File: config.mk
export PLATFORM = ihp-sg13g2
export DESIGN_NAME = pwm_capture
export DESIGN_NICKNAME = d
export VERILOG_FILES = /design/src/rtl/pwm_capture.sv
export SDC_FILE = /design/constraint.sdc
export NUM_CORES = 1
export LEC_CHECK = 0
export BUFFER_PORTS_ARGS = -buffer_cell sg13g2_buf_1
export CELL_PAD_IN_SITES_DETAIL_PLACEMENT = 0
export CELL_PAD_IN_SITES_GLOBAL_PLACEMENT = 1
export CORE_ASPECT_RATIO = 1.4
export CORE_MARGIN = 20
export CORE_UTILIZATION = 45
export DETAILED_ROUTE_END_ITERATION = 6
export PLACE_DENSITY = 0.78
export SLEW_MARGIN = 10
export SYNTH_ARGS = -nofsm -noshare
export SYNTH_HDL_FRONTEND = slang
export SYNTH_SLANG_ARGS = --single-unit
File: constraint.sdc
create_clock -name clk -period 2.35 [get_ports clk]
set_clock_uncertainty 0.2 [all_clocks]
set_input_delay 0.705 -clock clk [delete_from_list [all_inputs] [get_ports clk]]
set_output_delay 0.705 -clock clk [all_outputs]
set_load 0.05 [all_outputs]
File: src/rtl/pwm_capture.sv
// PWM / L298 direction monitor: measures period, high time and duty of a PWM line.
// Define PWM_CAP_GLITCH_FILTER_EN to add a FILT_LEN-cycle stability filter after the synchronizers.
module pwm_capture #(
  parameter int CNT_W    = 16,
  parameter int TIMEOUT  = 1000,
  parameter int LOCK_CNT = 2,
  parameter int FILT_LEN = 4
) (
  input  logic             clk,
  input  logic             rst,
  input  logic             pwm_in,
  input  logic             dir_a,
  input  logic             dir_b,
  output logic [CNT_W-1:0] period,
  output logic [CNT_W-1:0] high_time,
  output logic [6:0]       duty_pct,
  output logic             meas_valid,
  output logic             locked,
  output logic             stuck,
  output logic             overrun,
  output logic [1:0]       dir
);

  localparam int DW = CNT_W + 7;
  localparam int SW = $clog2(DW + 1);
  localparam int RW = $clog2(LOCK_CNT + 1);
  localparam logic [CNT_W-1:0] CNT_MAX    = '1;
  localparam logic [CNT_W-1:0] TO_LAST    = CNT_W'(TIMEOUT - 1);
  localparam logic [SW-1:0]    STEPS_LEFT = SW'(DW - 1);
  localparam logic [RW-1:0]    RUN_MAX    = RW'(LOCK_CNT);
  localparam logic [RW-1:0]    RUN_LOCK   = RW'(LOCK_CNT - 1);

`ifdef PWM_CAP_GLITCH_FILTER_EN
  localparam bit FILT_EN = 1'b1;
`else
  localparam bit FILT_EN = 1'b0;
`endif

  typedef enum logic [1:0] {IDLE, HIGH, LOW} state_t;

  state_t           state;
  logic [2:0]       sync_1, sync_2, clean;
  logic             pwm_s, pwm_d, rise, fall, timeout, same_per;
  logic [CNT_W-1:0] period_cnt, high_cnt, high_lat, idle_cnt;
  logic             busy;
  logic [SW-1:0]    step_cnt;
  logic [CNT_W-1:0] rem, den, pend_high;
  logic [DW-1:0]    acc;
  logic [RW-1:0]    run_len;
  logic [CNT_W+DW-1:0] step_res, load_res;

  function automatic logic [CNT_W-1:0] sat_inc(input logic [CNT_W-1:0] v);
    return (v == CNT_MAX) ? v : v + 1'b1;
  endfunction

  // One restoring-division step: returns {remainder, shifted dividend/quotient}.
  function automatic logic [CNT_W+DW-1:0] div_step(input logic [CNT_W-1:0] r,
                                                    input logic [DW-1:0]    a,
                                                    input logic [CNT_W-1:0] d);
    logic [CNT_W:0] t;
    t = {r, a[DW-1]};
    if (t >= {1'b0, d})
      return {CNT_W'(t - {1'b0, d}), a[DW-2:0], 1'b1};
    else
      return {t[CNT_W-1:0], a[DW-2:0], 1'b0};
  endfunction

  always_ff @(posedge clk) begin
    if (rst) begin
      sync_1 <= '0;
      sync_2 <= '0;
    end else begin
      sync_1 <= {dir_b, dir_a, pwm_in};
      sync_2 <= sync_1;
    end
  end

  generate
    if (FILT_EN && FILT_LEN > 0) begin : g_filter
      localparam int FW = $clog2(FILT_LEN + 1);
      for (genvar i = 0; i < 3; i++) begin : g_bit
        logic [FW-1:0] cnt;
        logic          level;
        always_ff @(posedge clk) begin
          if (rst) begin
            cnt   <= '0;
            level <= 1'b0;
          end else if (sync_2[i] == level) begin
            cnt <= '0;
          end else if (cnt == FW'(FILT_LEN - 1)) begin
            cnt   <= '0;
            level <= sync_2[i];
          end else begin
            cnt <= cnt + 1'b1;
          end
        end
        assign clean[i] = level;
      end
    end else begin : g_nofilter
      assign clean = sync_2;
    end
  endgenerate

  assign pwm_s    = clean[0];
  assign rise     = pwm_s & ~pwm_d;
  assign fall     = ~pwm_s & pwm_d;
  assign timeout  = !(rise || fall) && !stuck && (idle_cnt == TO_LAST);
  assign same_per = (run_len != '0) && (den == period);
  assign step_res = div_step(rem, acc, den);
  assign load_res = div_step('0, DW'(high_lat) * DW'(100), period_cnt);

  always_ff @(posedge clk) begin
    if (rst) dir <= 2'b00;
    else     dir <= clean[2:1];
  end

  always_ff @(posedge clk) begin
    if (rst) begin
      state      <= IDLE;
      pwm_d      <= 1'b0;
      period_cnt <= '0;
      high_cnt   <= '0;
      high_lat   <= '0;
      idle_cnt   <= '0;
      busy       <= 1'b0;
      step_cnt   <= '0;
      rem        <= '0;
      acc        <= '0;
      den        <= '0;
      pend_high  <= '0;
      run_len    <= '0;
      period     <= '0;
      high_time  <= '0;
      duty_pct   <= '0;
      meas_valid <= 1'b0;
      locked     <= 1'b0;
      stuck      <= 1'b0;
      overrun    <= 1'b0;
    end else begin
      pwm_d      <= pwm_s;
      meas_valid <= 1'b0;
      overrun    <= 1'b0;
      idle_cnt   <= (rise || fall) ? '0 : sat_inc(idle_cnt);

      // Busy stays high through the publish cycle so a rise landing there is dropped.
      if (busy) begin
        if (step_cnt != '0) begin
          {rem, acc} <= step_res;
          step_cnt   <= step_cnt - 1'b1;
          if (step_cnt == SW'(1)) begin
            period     <= den;
            high_time  <= pend_high;
            duty_pct   <= step_res[6:0];
            meas_valid <= 1'b1;
            run_len    <= same_per ? ((run_len == RUN_MAX) ? run_len : run_len + 1'b1) : RW'(1);
            locked     <= (LOCK_CNT <= 1) || (same_per && run_len >= RUN_LOCK);
          end
        end else begin
          busy <= 1'b0;
        end
      end

      if (timeout) begin
        state      <= IDLE;
        busy       <= 1'b0;
        step_cnt   <= '0;
        period     <= '0;
        high_time  <= '0;
        duty_pct   <= pwm_s ? 7'd100 : 7'd0;
        meas_valid <= 1'b1;
        locked     <= 1'b0;
        run_len    <= '0;
        stuck      <= 1'b1;
      end else begin
        case (state)
          IDLE: begin
            if (rise) begin
              state      <= HIGH;
              period_cnt <= CNT_W'(1);
              high_cnt   <= CNT_W'(1);
              stuck      <= 1'b0;
            end
          end
          HIGH: begin
            period_cnt <= sat_inc(period_cnt);
            if (fall) begin
              high_lat <= high_cnt;
              state    <= LOW;
            end else begin
              high_cnt <= sat_inc(high_cnt);
            end
          end
          LOW: begin
            if (rise) begin
              state      <= HIGH;
              period_cnt <= CNT_W'(1);
              high_cnt   <= CNT_W'(1);
              if (busy) begin
                overrun <= 1'b1;
              end else begin
                {rem, acc} <= load_res;
                den        <= period_cnt;
                pend_high  <= high_lat;
                step_cnt   <= STEPS_LEFT;
                busy       <= 1'b1;
              end
            end else begin
              period_cnt <= sat_inc(period_cnt);
            end
          end
          default: state <= IDLE;
        endcase
      end
    end
  end

endmodule

== Yosys cells after proc, flatten, opt, wreduce, memory -nomap -nowiden ==
Cells that the tools add are included.
Word-level totals
  bits in registers: 197
  bits of input ports: 5
  output and inout bits: 45
  word-level logic and storage cells: 136
Cells by class
  $add $sub $neg: 7
  multipliers: 1
  order comparisons: 3
  eq/ne operators: 15
  muxes and demuxes: 49
  bitwise logic cells: 8
  reductions and logical operators: 30
Operators by type and width (count)
  $mux 16: 11
  $mux 23: 6
  $mux 39: 2
  $add 16x1->16 const B: 3
  $eq 16x16->1 const B: 3
  $pmux 16 s3: 1
  $mux 7: 5
  $pmux 16 s2: 1
  $mux 5: 5
  $mul 16x5->21 const B: 1
  $ge 17x16->1: 1
  $eq 16x10->1 const B: 1
  $eq 16x16->1: 1
  $ge 1x16->1: 1
  $sub 1x16->16: 1
  $sub 16x16->16: 1
  $reduce_bool 2->1: 7
  $mux 1: 13
  $reduce_and 3->1: 4
  $ne 2x2->1 const B: 5
  $mux 2: 4
  $reduce_and 4->1: 2
  $not 1->1: 6
  $reduce_or 2->1: 3
  other kinds (18): 25

== Longest topological paths before layout ==
Gate-level depths: netlist of the first run.
  depth after elaboration: 8
  gate-level depth with buffers: 17
  mapped depth without buffers: 12

== Worst setup path after synthesis of the first run ==
OpenSTA, ideal clock, no wires.
  kind: reg-to-reg
  start point: register den[0]
  end point: register rem[0]
  setup time: 0.124 ns
  arrival: 1.928 ns
  data required time: 2.026 ns
  slack: 0.099 ns
  stages on the path, launching flop included: 16
  path buffers: 3
  clock period less this slack: 2.251 ns
  cells stage by stage: dfrbpq_1 nor2b_2 a221oi_1 o21ai_1 a21o_2 buf_8 a221oi_1 or4_1 buf_8 a21o_2 a221oi_1 nor2_2 buf_8 mux2_1 a221oi_1 nor2_1
Between the ends
  word-level cells in the longest chain between the ends: 8
  elaborated cells between the ends (all ways): 9
  those cells by class: add/sub: 1; order compare: 1; mux: 7
Ends and longest elaborated chain
  start, declared: RTL line 47  | logic [CNT_W-1:0] rem, den, pend_high;
  start signal, assigned: RTL line 202  | den <= period_cnt;
  $sub 16x16->16 or $ge 17x16->1 (tied branches): RTL line 63, 62
  $mux 39 (*): RTL line 62  | if (t >= {1'b0, d})
  $mux 16 (*): RTL line 147  | if (step_cnt != '0) begin
  $mux 16 (*): RTL line 146  | if (busy) begin
  $mux 16: RTL line 198  | if (busy) begin
  $mux 16: RTL line 194  | if (rise) begin
  $mux 16: RTL line 175  | case (state)
  $mux 16 (*): RTL line 163  | if (timeout) begin
  end signal, assigned: RTL line 148  | {rem, acc} <= step_res;
  end signal, assigned: RTL line 201  | {rem, acc} <= load_res;
  end, declared: RTL line 47
Every way passes the cells marked *; elsewhere a longest branch is shown, timed or not.
A chain may end at the register's enable or synchronous reset.

== Final worst setup path of the first run ==
  start point: register high_lat[5]
  end point: register acc[22]
Between the ends
  word-level cells in the longest chain between the ends: 6
Ends and longest elaborated chain
  start, declared: RTL line 44  | logic [CNT_W-1:0] period_cnt, high_cnt, high_lat, idle_cnt;
  start signal, assigned: RTL line 187  | high_lat <= high_cnt;
  $mul 16x5->21: RTL line 110  | assign load_res = div_step('0, DW'(high_lat) * DW'(100), period_cnt);
  $mux 39: RTL line 62
  $mux 23: RTL line 198
  $mux 23: RTL line 194
  $mux 23: RTL line 175
  $mux 23: RTL line 163
  end signal, assigned: RTL line 148
  end signal, assigned: RTL line 201
  end, declared: RTL line 48  | logic [DW-1:0] acc;
No other way between the ends.

==> results of run 1 <==
final cells by class:
type                       instances  area, sq um
clock buffer                      49         1504
clock inverter                     5        27.22
fill                            2805        22570
inverter                          55        304.8
multi-input combinational       1108        10500
sequential                       197         9660
tie                              197         1430
timing repair buffer             220         1744
final timing paths:
check | cells past startpoint | endpoint | start
worst max register to register | 14 | acc[22] | high_lat[5]
worst min-delay path | 1 | clean[0] | sync_1[0]
worst min register to register | 1 | clean[0] | sync_1[0]
worst max-delay path | 14 | acc[22] | high_lat[5]
layer usage:
layer / global-route usage, % / wire length (microns)
Metal5: 0 / 3
Metal4: 0 / 588
Metal3: 11.18 / 15600
Metal2: 19.65 / 21630
cells in the mapped netlist, types with 4 or more instances:
master and number:
a21o_1 20, nor4_2 4, buf_8 20, nand2_1 285, mux2_1 6, inv_1 52, o21ai_1 112, nand4_1 12
or2_1 11, nor3_1 29, nor4_1 7, a21oi_1 168, nand3_1 29, nor2_1 111, nor2b_2 4, buf_1 94
a22oi_1 57, and2_1 19, nand3b_1 4, xnor2_1 64, dfrbpq_1 197, nor2b_1 40, xor2_1 39, nand2b_1 38
buf_4 6, a221oi_1 14, and4_1 9, nand2_2 4, buf_2 8, and3_1 7
worst max-delay path, delay by kind of cell (launching register included):
kind | cells | cell delay (ps)
buffers and inverters | 3 | 320
muxes | 1 | 180
and+or+nand+nor | 4 | 420
xor gates and xnor gates | 2 | 290
DFF | 1 | 250
AOI/OAI and AO/OA | 4 | 420
cell families after synthesis:
family                 Yosys count  synth area share, %
flip-flops                     197                44.10
AO/OA/AOI/OAI                  374                16.72
AND/OR/NAND/NOR                625                23.80
multiplexers                     6               0.4975
XOR/XNOR                       103                6.832
other                            1              0.03317
buffers and inverters          186                8.018
repair_timing:
| item | in CTS | in global routing |
|---|---|---|
| pin swaps | 1 | 19 |
| setup buffers | 0 | 15 |
| gates cloned | 0 | 0 |
| gates resized for setup | 0 | 24 |
| setup endpoints to repair | 1 | 18 |
power groups by stage:
| stage | Sequential [mW] | Clock (mW) | Combinational (mW) |
|---|---|---|---|
| 6_report | 4.56 | 3.05 | 0.146 |
| 5_1_grt | 4.56 | 3.24 | 0.168 |
| 4_1_cts | 4.56 | 3.10 | 0.142 |
| 3_5_place_dp | 4.60 | 0 | 0.142 |
| 3_3_place_gp | 4.60 | 0 | 0.141 |
| 2_1_floorplan | 4.60 | 0 | 0.107 |
state kept, by name (all words and copies together), names as in the netlist, 2 cells and up:
name        count
acc            23
den            16
high_cnt       16
high_lat       16
high_time      16
idle_cnt       16
pend_high      16
period         16
period_cnt     16
rem            16
duty_pct        7
step_cnt        5
clean           3
sync_1          3
dir             2
run_len         2
state           2
stage by stage:
| stage | instance area (sq um) | std cells | setup WS (ps) |
|---|---|---|---|
| 2_1_floorplan | 23310 | 1688 | 98.63 |
| 3_3_place_gp | 23440 | 1762 | 31.61 |
| 3_5_place_dp | 23440 | 1762 | -19.99 |
| 4_1_cts | 24970 | 1816 | 1.771 |
| 5_1_grt | 25170 | 1831 | -29.49 |
| 6_report | 25170 | 1831 | 133.4 |
==> results.ini, run 1 <==
[run_status]
run_status = complete, but fails checks
failed_checks = max-fanout violations

[global_route]
vias_in_the_first_global_route = 10320
largest_net_degree_at_the_start_of_global_routing = 17
grt_pass1_wl_microns = 61860
global_route.overflow_total = 0
grt_antenna_before_repair = 0
grt_usage_pct = 7.468

[clock_network]
cts_inserted_buffers = 49
clkSinkCount = 197
ctsHoldBuffers = 0
tritoncts = built
cts_max_path_buffers = 3
cts-root-buf = buf_8
clock_latency_ps = 380
cts_htree_levels = 5
clkTransAtPathRegs_ps = 30

[synthesis]
synth-main-ff-cell = dfrbpq_1
post_synth_instance_area_sq_um = 21890
ys_seq_area_share_pct = 44.10
synth_top_cell_area_share_pct = 44.10
ys.warnings.count = 1
synth_cells = 1492
yosys.cell_types.count = 41
synth-seq-cells = 197
netlist.top_cell.by_area = dfrbpq_1
avgSynthCellArea_sq_um = 14.67
synthTopCellsByArea = dfrbpq_1, nand2_1, a21oi_1

[routing]
detail_route.wirelength_microns = 37830
via_to_cell_ratio = 5.581
remaining_drc_errors = 0
drt.antenna.violating_nets = 0
detail_route.first_pass.iterations = 4
total_number_of_vias = 10220
post_drt_wl_per_cell_microns = 20.66
drt-initial-drc-count = 601

[placement]
place_congestion = 0.4940
hpwl_microns = 29690
port-buffer-count = 49

[power]
switching_share_pct = 14.65
power.total_mw = 7.756
irDropWorstVdd_mv = 18.68
comb_power_share_pct = 1.9
proportion_of_power_drawn_by_the_clock_network_pct = 39.3
p_leak_nw = 1509
internal_power_mw = 6.618
p_seq_share_pct = 58.8
netSwitchingPower_mw = 1.137
cellPowerDensity_nw_per_um2 = 308.1

[floorplan]
row_count = 68
floorplan.die_area_sq_um = 68130
floorplan.tapcells = 0
floorplan.initialDensity_pct = 45.84
boundaryPins = 50
dieWidth_microns = 226.4
core_area_sq_um = 47750
y_dimension_of_the_die_microns = 300.9

[critical_path]
cpPeakStageDelay_ps = 250
r2r_setup_slack_ps = 130
kind_of_capture_point_of_the_worst_setup_path = flop
cp.arrival_ps = 2260
critPathRequiredTime_ps = 2400
crit_path_cell_trace = buf_2, xnor2_1, xnor2_1, o21ai_1, a21oi_1, nor4_2, buf_2, nor3_2, nor4_2, or2_2, buf_1, a22oi_1, mux2_1, a21oi_1
slowest_stage = dfrbpq_1
timing.critical_path.from_type = flop
worst-setup-path-type = reg2reg
timing.critical_path.fanout_max = 8

[timing]
clock.fmax_ghz = 0.4511
totalNegativeSetupSlack_ps = 0
final-hold-violation-count = 0
fanout_violations = 1
hold-worst-slack_ps = 55.98
relative_slew_slack_pct = 85.67
grt_setup_unrepaired = yes
worst_pin_slew_ps = 359.3
period_share_pct = 94.32
final_period_minus_worst_setup_slack_ps = 2217
setup_viol_count_final = 0
timing_max_transition_violations_final = 0

[job]
max_capacitance_violation_count = 0

[finish]
final_util_pct = 52.72
final_layout_size_suffix_gt1_share_pct = 6.008
commonest_cells_after_routing_fill_and_taps_aside = nand2_1, tiehi, buf_1
num_antenna_cells = 0
final_net_count = 1833
layout.cells.most_common = nand2_1
relative_area_change_from_synthesis_to_final_layout_pct = 15.02

[hold_path]
min-delay-path-class = reg2reg

(Power assumes the default switching activity.)
==> inputs of run 2 (changes only) <==
--- a/config.mk
+++ b/config.mk
@@ -5,7 +5,9 @@
 export SDC_FILE = /design/constraint.sdc
 export NUM_CORES = 1
 export LEC_CHECK = 0
-export BUFFER_PORTS_ARGS = -buffer_cell sg13g2_buf_1
+export ABC_CLOCK_PERIOD_IN_PS = 2350
+export BUFFER_PORTS_ARGS = -buffer_cell sg13g2_buf_2
+export CAP_MARGIN = 5
 export CELL_PAD_IN_SITES_DETAIL_PLACEMENT = 0
 export CELL_PAD_IN_SITES_GLOBAL_PLACEMENT = 1
 export CORE_ASPECT_RATIO = 1.4
==> run 2 against run 1 <==
The run still ends with max-fanout violations unresolved. Critical endpoint is now rem[0]. Sequential share of layout area decreased by 0.14 points. Largest power group unchanged. Combinational power about the same. Wire length increased by 2.0%.
==> results.ini, run 2 (synthesis results as in run 1) <==
[run_status]
run_status = complete, but fails checks
failed_checks = max-fanout violations

[finish]
layout.cells.most_common = nand2_1
layout.cell_area.non_filler_sq_um = 25280  ; +0.41%
multiInputGateArea_sq_um = 10510  ; about the same
num_antenna_cells = 0  ; unchanged
relative_area_change_from_synthesis_to_final_layout_pct = 15.49
fillerInstances = 2784  ; -0.75%
area.sequential_sq_um = 9665  ; about the same
commonest_cells_after_routing_fill_and_taps_aside = nand2_1, tiehi, dfrbpq_1
final_net_count = 1835  ; +0.11%
final_util_pct = 52.94  ; +0.22 points
largest_register_ffs = 23  ; unchanged
final_cell_count_no_fill = 1833  ; +0.11%
final_layout_size_suffix_gt1_share_pct = 9.056  ; +3.0 points
largest-register = acc

[critical_path]
crit_path_cell_trace = nor2b_1, a221oi_1, o21ai_1, a21o_2, a221oi_1, or4_1, a21o_2, a221oi_1, nor2_2, buf_1, buf_2, mux2_1, a221oi_1, nor2_1
crit_path_frequent_cell = a221oi_1
slowest_stage = or4_1
timing.critical_path.from_type = flop
worstReg2RegStart = den[1]
cp.arrival_ps = 2300  ; +40 ps
timing.critical_path.buf_inv = 2  ; -1
critPathRequiredTime_ps = 2410  ; about the same
timing.critical_path.max_delay_family = compound AO/OA/AOI/OAI gates
critPathLaunch = den[1]
kind_of_capture_point_of_the_worst_setup_path = flop
worst-setup-path-type = reg2reg
timing.critical_path.fanout_max = 5  ; -3
cpPeakStageDelay_ps = 250  ; about the same

[global_route]
grt_pass1_wl_microns = 62210  ; +0.57%
vias_in_the_first_global_route = 10280  ; -0.41%
largest_net_degree_at_the_start_of_global_routing = 17  ; unchanged
grt_antenna_before_repair = 0  ; unchanged
grt_usage_pct = 7.510  ; +0.043 points
global_route.overflow_total = 0  ; unchanged

[timing]
grt_setup_unrepaired = yes
setup_viol_count_final = 0  ; unchanged
relative_slew_slack_pct = 78.57  ; -7.1 points
final_period_minus_worst_setup_slack_ps = 2236  ; +19.16 ps
fanout_violations = 1  ; unchanged
period_share_pct = 95.14  ; +0.82 points
clock.fmax_ghz = 0.4473  ; -0.86%
worst_pin_slew_ps = 537.3  ; +178.0 ps
timing_max_transition_violations_final = 0  ; unchanged
final-hold-violation-count = 0  ; unchanged

[power]
p_leak_nw = 1511  ; about the same
cellPowerDensity_nw_per_um2 = 307.5  ; -0.19%
irDropWorstVdd_mv = 6.090  ; -67%

[clock_network]
ctsHoldBuffers = 0  ; unchanged
clkSinkCount = 197  ; unchanged
tritoncts = built
cts_max_path_buffers = 3  ; unchanged
cts-root-buf = buf_8
cts_htree_levels = 5  ; unchanged
cts_inserted_buffers = 49  ; unchanged
clkTransAtPathRegs_ps = 30  ; about the same
clock_latency_ps = 380  ; about the same

[routing]
detail_route.first_pass.iterations = 4  ; unchanged
post_drt_wl_per_cell_microns = 21.04  ; +1.9%
drt-initial-drc-count = 475  ; -21%
metal4WireLength_microns = 591  ; +0.51%
drt.antenna.violating_nets = 0  ; unchanged
via_to_cell_ratio = 5.599  ; +0.33%
total_number_of_vias = 10260  ; +0.44%
metal3RoutedLength_microns = 16010  ; +2.6%
detail_route.wirelength_microns = 38570  ; +2.0%
wl_metal2_microns = 21970  ; +1.6%
remaining_drc_errors = 0  ; unchanged

[floorplan]
boundaryPins = 50  ; unchanged
row_count = 68  ; unchanged
dieWidth_microns = 226.4  ; unchanged
core_area_sq_um = 47750  ; unchanged
y_dimension_of_the_die_microns = 300.9  ; unchanged
floorplan.initialDensity_pct = 45.84  ; unchanged
floorplan.die_area_sq_um = 68130  ; unchanged
floorplan.tapcells = 0  ; unchanged

[hold_path]
min-delay-path-class = reg2reg
min_from = sync_1[0]

[placement]
hpwl_microns = 29980  ; +0.96%
place_area_sq_um = 23500  ; +0.25%
port-buffer-count = 49  ; unchanged
place_congestion = 0.4929  ; -0.22%
place_inst = 1759  ; -0.17%

[job]
max_capacitance_violation_count = 0  ; unchanged

[run 2: area by class of cell]
type,count,share of cell area [%]
Sequential cell,197,38.24
Clock buffer,49,5.951
Clock inverter,5,0.1077
Inverter,55,1.206
Timing Repair Buffer,222,7.272
Tie cell,197,5.656
Multi-Input combinational cell,1108,41.57
[run 2: per-layer routing]
metal | global-route usage, % | vias up | part of all wire [%]
Metal1 | - | 5637 | -
Metal2 | 19.47 | 4489 | 57
Metal3 | 11.47 | 137 | 42
Metal4 | 0 | 0 | 1.5
Metal5 | 0 | - | 0
[run 2: final timing paths]
check | endpoint | slack [ps] | cells past startpoint
worst max-delay path | rem[0] | 110 | 14
worst min-delay path | clean[0] | 60 | 1
worst min register to register | clean[0] | 60 | 1
worst max register to register | rem[0] | 110 | 14
[run 2: what timing repair did]
item                                    in CTS  in global routing
endpoints found under the setup margin       1                 23
gates resized for setup                      0                 27
pin swaps                                    1                 18
setup buffers                                0                 20
[run 2: stage by stage]
step	worst slack (ps)	hold slack [ps]	total power, mW	setup TNS (ps)
2_1_floorplan	98.63	46.36	4.708	0
3_3_place_gp	80.29	48.70	4.742	0
3_5_place_dp	3.257	50.84	4.742	0
4_1_cts	2.743	58.46	7.830	0
5_1_grt	-30.50	68.37	7.992	-34.37
6_report	114.2	56.65	7.773	0
[run 2: power by group]
part	internal [mW]	switching, mW
clock network	2.03	1.04
logic	0.0334	0.109
registers	4.56	0.00636
total	6.62	1.15
==> inputs of run 3 (changes only) <==
--- a/config.mk
+++ b/config.mk
@@ -5,6 +5,7 @@
 export SDC_FILE = /design/constraint.sdc
 export NUM_CORES = 1
 export LEC_CHECK = 0
+export ABC_AREA = 1
 export ABC_CLOCK_PERIOD_IN_PS = 2350
 export BUFFER_PORTS_ARGS = -buffer_cell sg13g2_buf_2
 export CAP_MARGIN = 5
@@ -12,9 +13,9 @@
 export CELL_PAD_IN_SITES_GLOBAL_PLACEMENT = 1
 export CORE_ASPECT_RATIO = 1.4
 export CORE_MARGIN = 20
-export CORE_UTILIZATION = 45
+export CORE_UTILIZATION = 44
 export DETAILED_ROUTE_END_ITERATION = 6
-export PLACE_DENSITY = 0.78
+export PLACE_DENSITY = 0.77
 export SLEW_MARGIN = 10
 export SYNTH_ARGS = -nofsm -noshare
 export SYNTH_HDL_FRONTEND = slang
==> run 3 against run 2 <==
The run still ends with max-fanout violations unresolved. Die area shrank 5.0%. Largest cell class is now registers. Combinational power up 25%. Critical path type unchanged. Non-clock buffer count is 13 lower. Setup slack lost 49 ps. Hold slack got worse by 1.3 ps. Highest routed layer unchanged. Cell count fell by 3.6%. Final area is 4.7% lower. Fmax is 2.2% lower. Power increased by 0.55%. Clock power about the same. Via count fell by 7.4%. Count of clock-buffer cells in the layout unchanged.
==> results.ini, run 3 <==
[critical_path]
worst-setup-path-type = reg2reg
timing.critical_path.buf_inv = 0  ; -2
kind_of_capture_point_of_the_worst_setup_path = flop
cpPeakStageDelay_ps = 220  ; -30 ps
r2r_setup_slack_ps = 60  ; -50 ps
ff_to_ff_end = acc[22]
crit_path_cell_trace = nand2_2, nand2_2, nand2_1, nand2_2, nand3_1, nand2_1, nand2_1, nand2_2, nand2_2, nand3_1, nand3_1, nand2_2, nand3_1, nand2_2, nand3_1, nand2_2, nand3_1, nand2_2, nand3_1, nand2_2, nand3_1, nand3_1, nand3_1, a21oi_2
timing.critical_path.from_type = flop
timing.critical_path.max_delay_family = simple AND/OR/NAND/NOR gates
cp.arrival_ps = 2330  ; +30 ps
critPathLaunch = high_lat[1]
termination_of_the_worst_setup_path = acc[22]
critical_path_cell_count = 24  ; +10
critPathRequiredTime_ps = 2400  ; about the same
worstReg2RegStart = high_lat[1]
worst-r2r-cell-count = 24  ; +10
slowest_stage = dfrbpq_2
timing.critical_path.fanout_max = 7  ; +2

[synthesis]
ys_seq_area_share_pct = 47.96  ; +3.9 points
synth_most_common_cell = nand2_1
synthTopCellsByArea = dfrbpq_1, a21oi_1, nand2_1
netlist.top_cell.by_area = dfrbpq_1
synth-main-ff-cell = dfrbpq_1
ys.warnings.count = 1  ; unchanged
yosys-top-cells-count = nand2_1, a21oi_1, dfrbpq_1
avgSynthCellArea_sq_um = 14.52  ; -1.0%
synth_top_cell_area_share_pct = 47.96  ; +3.9 points
yosys.cell_types.count = 35  ; -15%
synth_cells = 1386  ; -7.1%
synth-seq-cells = 197  ; unchanged
post_synth_instance_area_sq_um = 20120  ; -8.1%

[power]
cellPowerDensity_nw_per_um2 = 324.6  ; +5.5%
irDropWorstVdd_mv = 8.451  ; +39%
p_leak_nw = 1400  ; -7.3%

[placement]
place_inst = 1683  ; -4.3%
hpwl_microns = 28980  ; -3.3%
place_congestion = 0.4719  ; -4.3%
port-buffer-count = 49  ; unchanged

[global_route]
largest_net_degree_at_the_start_of_global_routing = 17  ; unchanged
grt_antenna_before_repair = 0  ; unchanged
global_route.overflow_total = 0  ; unchanged
grt_pass1_wl_microns = 59460  ; -4.4%
vias_in_the_first_global_route = 9513  ; -7.5%
grt_usage_pct = 7.745  ; +0.23 points

[routing]
detail_route.first_pass.iterations = 6  ; +2
post_drt_wl_per_cell_microns = 20.82  ; -1.1%
drt-initial-drc-count = 502  ; +5.7%
detail_route.wirelength_microns = 36790  ; -4.6%
via_to_cell_ratio = 5.380  ; -3.9%
remaining_drc_errors = 0  ; unchanged
total_number_of_vias = 9507  ; -7.4%
drt.antenna.violating_nets = 0  ; unchanged

[floorplan]
dieWidth_microns = 220.7  ; -2.5%
boundaryPins = 50  ; unchanged
floorplan.initialDensity_pct = 44.69  ; -1.1 points
floorplan.die_area_sq_um = 64690  ; -5.0%
core_area_sq_um = 45030  ; -5.7%
floorplan.tapcells = 0  ; unchanged
row_count = 66  ; -2.9%
y_dimension_of_the_die_microns = 293.0  ; -2.6%

[finish]
commonest_cells_after_routing_fill_and_taps_aside = nand2_1, a21oi_1, tiehi
largest_register_ffs = 23  ; unchanged
relative_area_change_from_synthesis_to_final_layout_pct = 19.66
layout.cells.most_common = nand2_1
final_layout_size_suffix_gt1_share_pct = 11.32  ; +2.3 points
multiInputGateArea_sq_um = 8747  ; -17%
largest-register = acc
final_cell_count_no_fill = 1767  ; -3.6%
num_antenna_cells = 0  ; unchanged
fillerInstances = 2650  ; -4.8%
area.sequential_sq_um = 9665  ; unchanged
final_net_count = 1769  ; -3.6%

[clock_network]
clock_latency_ps = 380  ; about the same
cts-root-buf = buf_8
cts_max_path_buffers = 3  ; unchanged
tritoncts = built
cts_inserted_buffers = 49  ; unchanged
clkTransAtPathRegs_ps = 30  ; about the same
clkSinkCount = 197  ; unchanged
cts_htree_levels = 5  ; unchanged

[job]
max_capacitance_violation_count = 0  ; unchanged

[timing]
final_period_minus_worst_setup_slack_ps = 2285  ; +49.38 ps
final-hold-violation-count = 0  ; unchanged
period_share_pct = 97.24  ; +2.1 points
relative_slew_slack_pct = 84.53  ; +6.0 points
worst_pin_slew_ps = 387.8  ; -149.5 ps
timing_max_transition_violations_final = 0  ; unchanged
hold-worst-slack_ps = 55.31  ; -1.336 ps
setup_viol_count_final = 0  ; unchanged
grt_setup_unrepaired = yes
clock.fmax_ghz = 0.4376  ; -2.2%
fanout_violations = 1  ; unchanged

[run_status]
failed_checks = max-fanout violations
run_status = complete, but fails checks

[hold_path]
min-delay-path-class = reg2reg

run 3: cells by family (layout without fill, tap and decap cells):
group | Yosys count | in the layout | share of synthesized area [%]
AOI/OAI and AO/OA | 362 | 362 | 17.06
other | 1 | 197 | 0.03607
xor gates and xnor gates | 64 | 64 | 4.617
and+or+nand+nor | 525 | 525 | 21.05
DFF | 197 | 197 | 47.96
buffers and inverters | 237 | 422 | 9.278
run 3: repair_timing:
action | 4_1_cts | 5_1_grt
endpoints found under the hold margin | 0 | 0
resized for setup | 2 | 60
setup buffers | 1 | 29
hold buffers | 0 | 0
endpoints found under the setup margin | 8 | 55
pin swaps | 0 | 10
run 3: cell type report:
class,count,area share [%]
Sequential cell,197,40.14
Multi-Input combinational cell,951,36.33
Timing Repair Buffer,209,7.482
Clock buffer,49,6.247
Tie cell,197,5.938
Inverter,159,3.753
Clock inverter,5,0.1130
run 3: power breakdown:
group | total (mW) | internal, mW | switching, mW
clock network | 3.05 | 2.03 | 1.03
registers | 4.58 | 4.57 | 0.0116
logic | 0.179 | 0.0477 | 0.131
run 3: per-layer routing:
metal   routed length (microns)  global-route usage (%)
Metal4                      704                  0.1022
Metal5                        0                       0
Metal2                    21410                   20.45
Metal3                    14670                   11.41
run 3: how the worst min path moves through the flow:
stage,start,cells after the start,end,slack (ps)
after detailed placement,sync_1[0],1,clean[0],50
final,sync_1[2],1,clean[2],60
after CTS,sync_1[2],1,clean[2],60
after global routing,clean[2],1,dir[1],60
after global placement,sync_1[0],1,clean[0],50
after floorplan,sync_1[0],1,clean[0],50
run 3: stage by stage:
step | instance area, sq um | worst slack (ps) | util [%] | power (mW) | TNS [ps]
final | 24080 | 64.85 | 53.48 | 7.815 | 0
after global routing | 24080 | -162.1 | 53.48 | 8.043 | -1214
after CTS | 23560 | 2.795 | 52.32 | 7.869 | 0
after detailed placement | 22020 | -15.79 | 48.90 | 4.791 | -50.81
after global placement | 22020 | 55.11 | 48.90 | 4.789 | 0
after floorplan | 21550 | 80.78 | - | 4.756 | 0
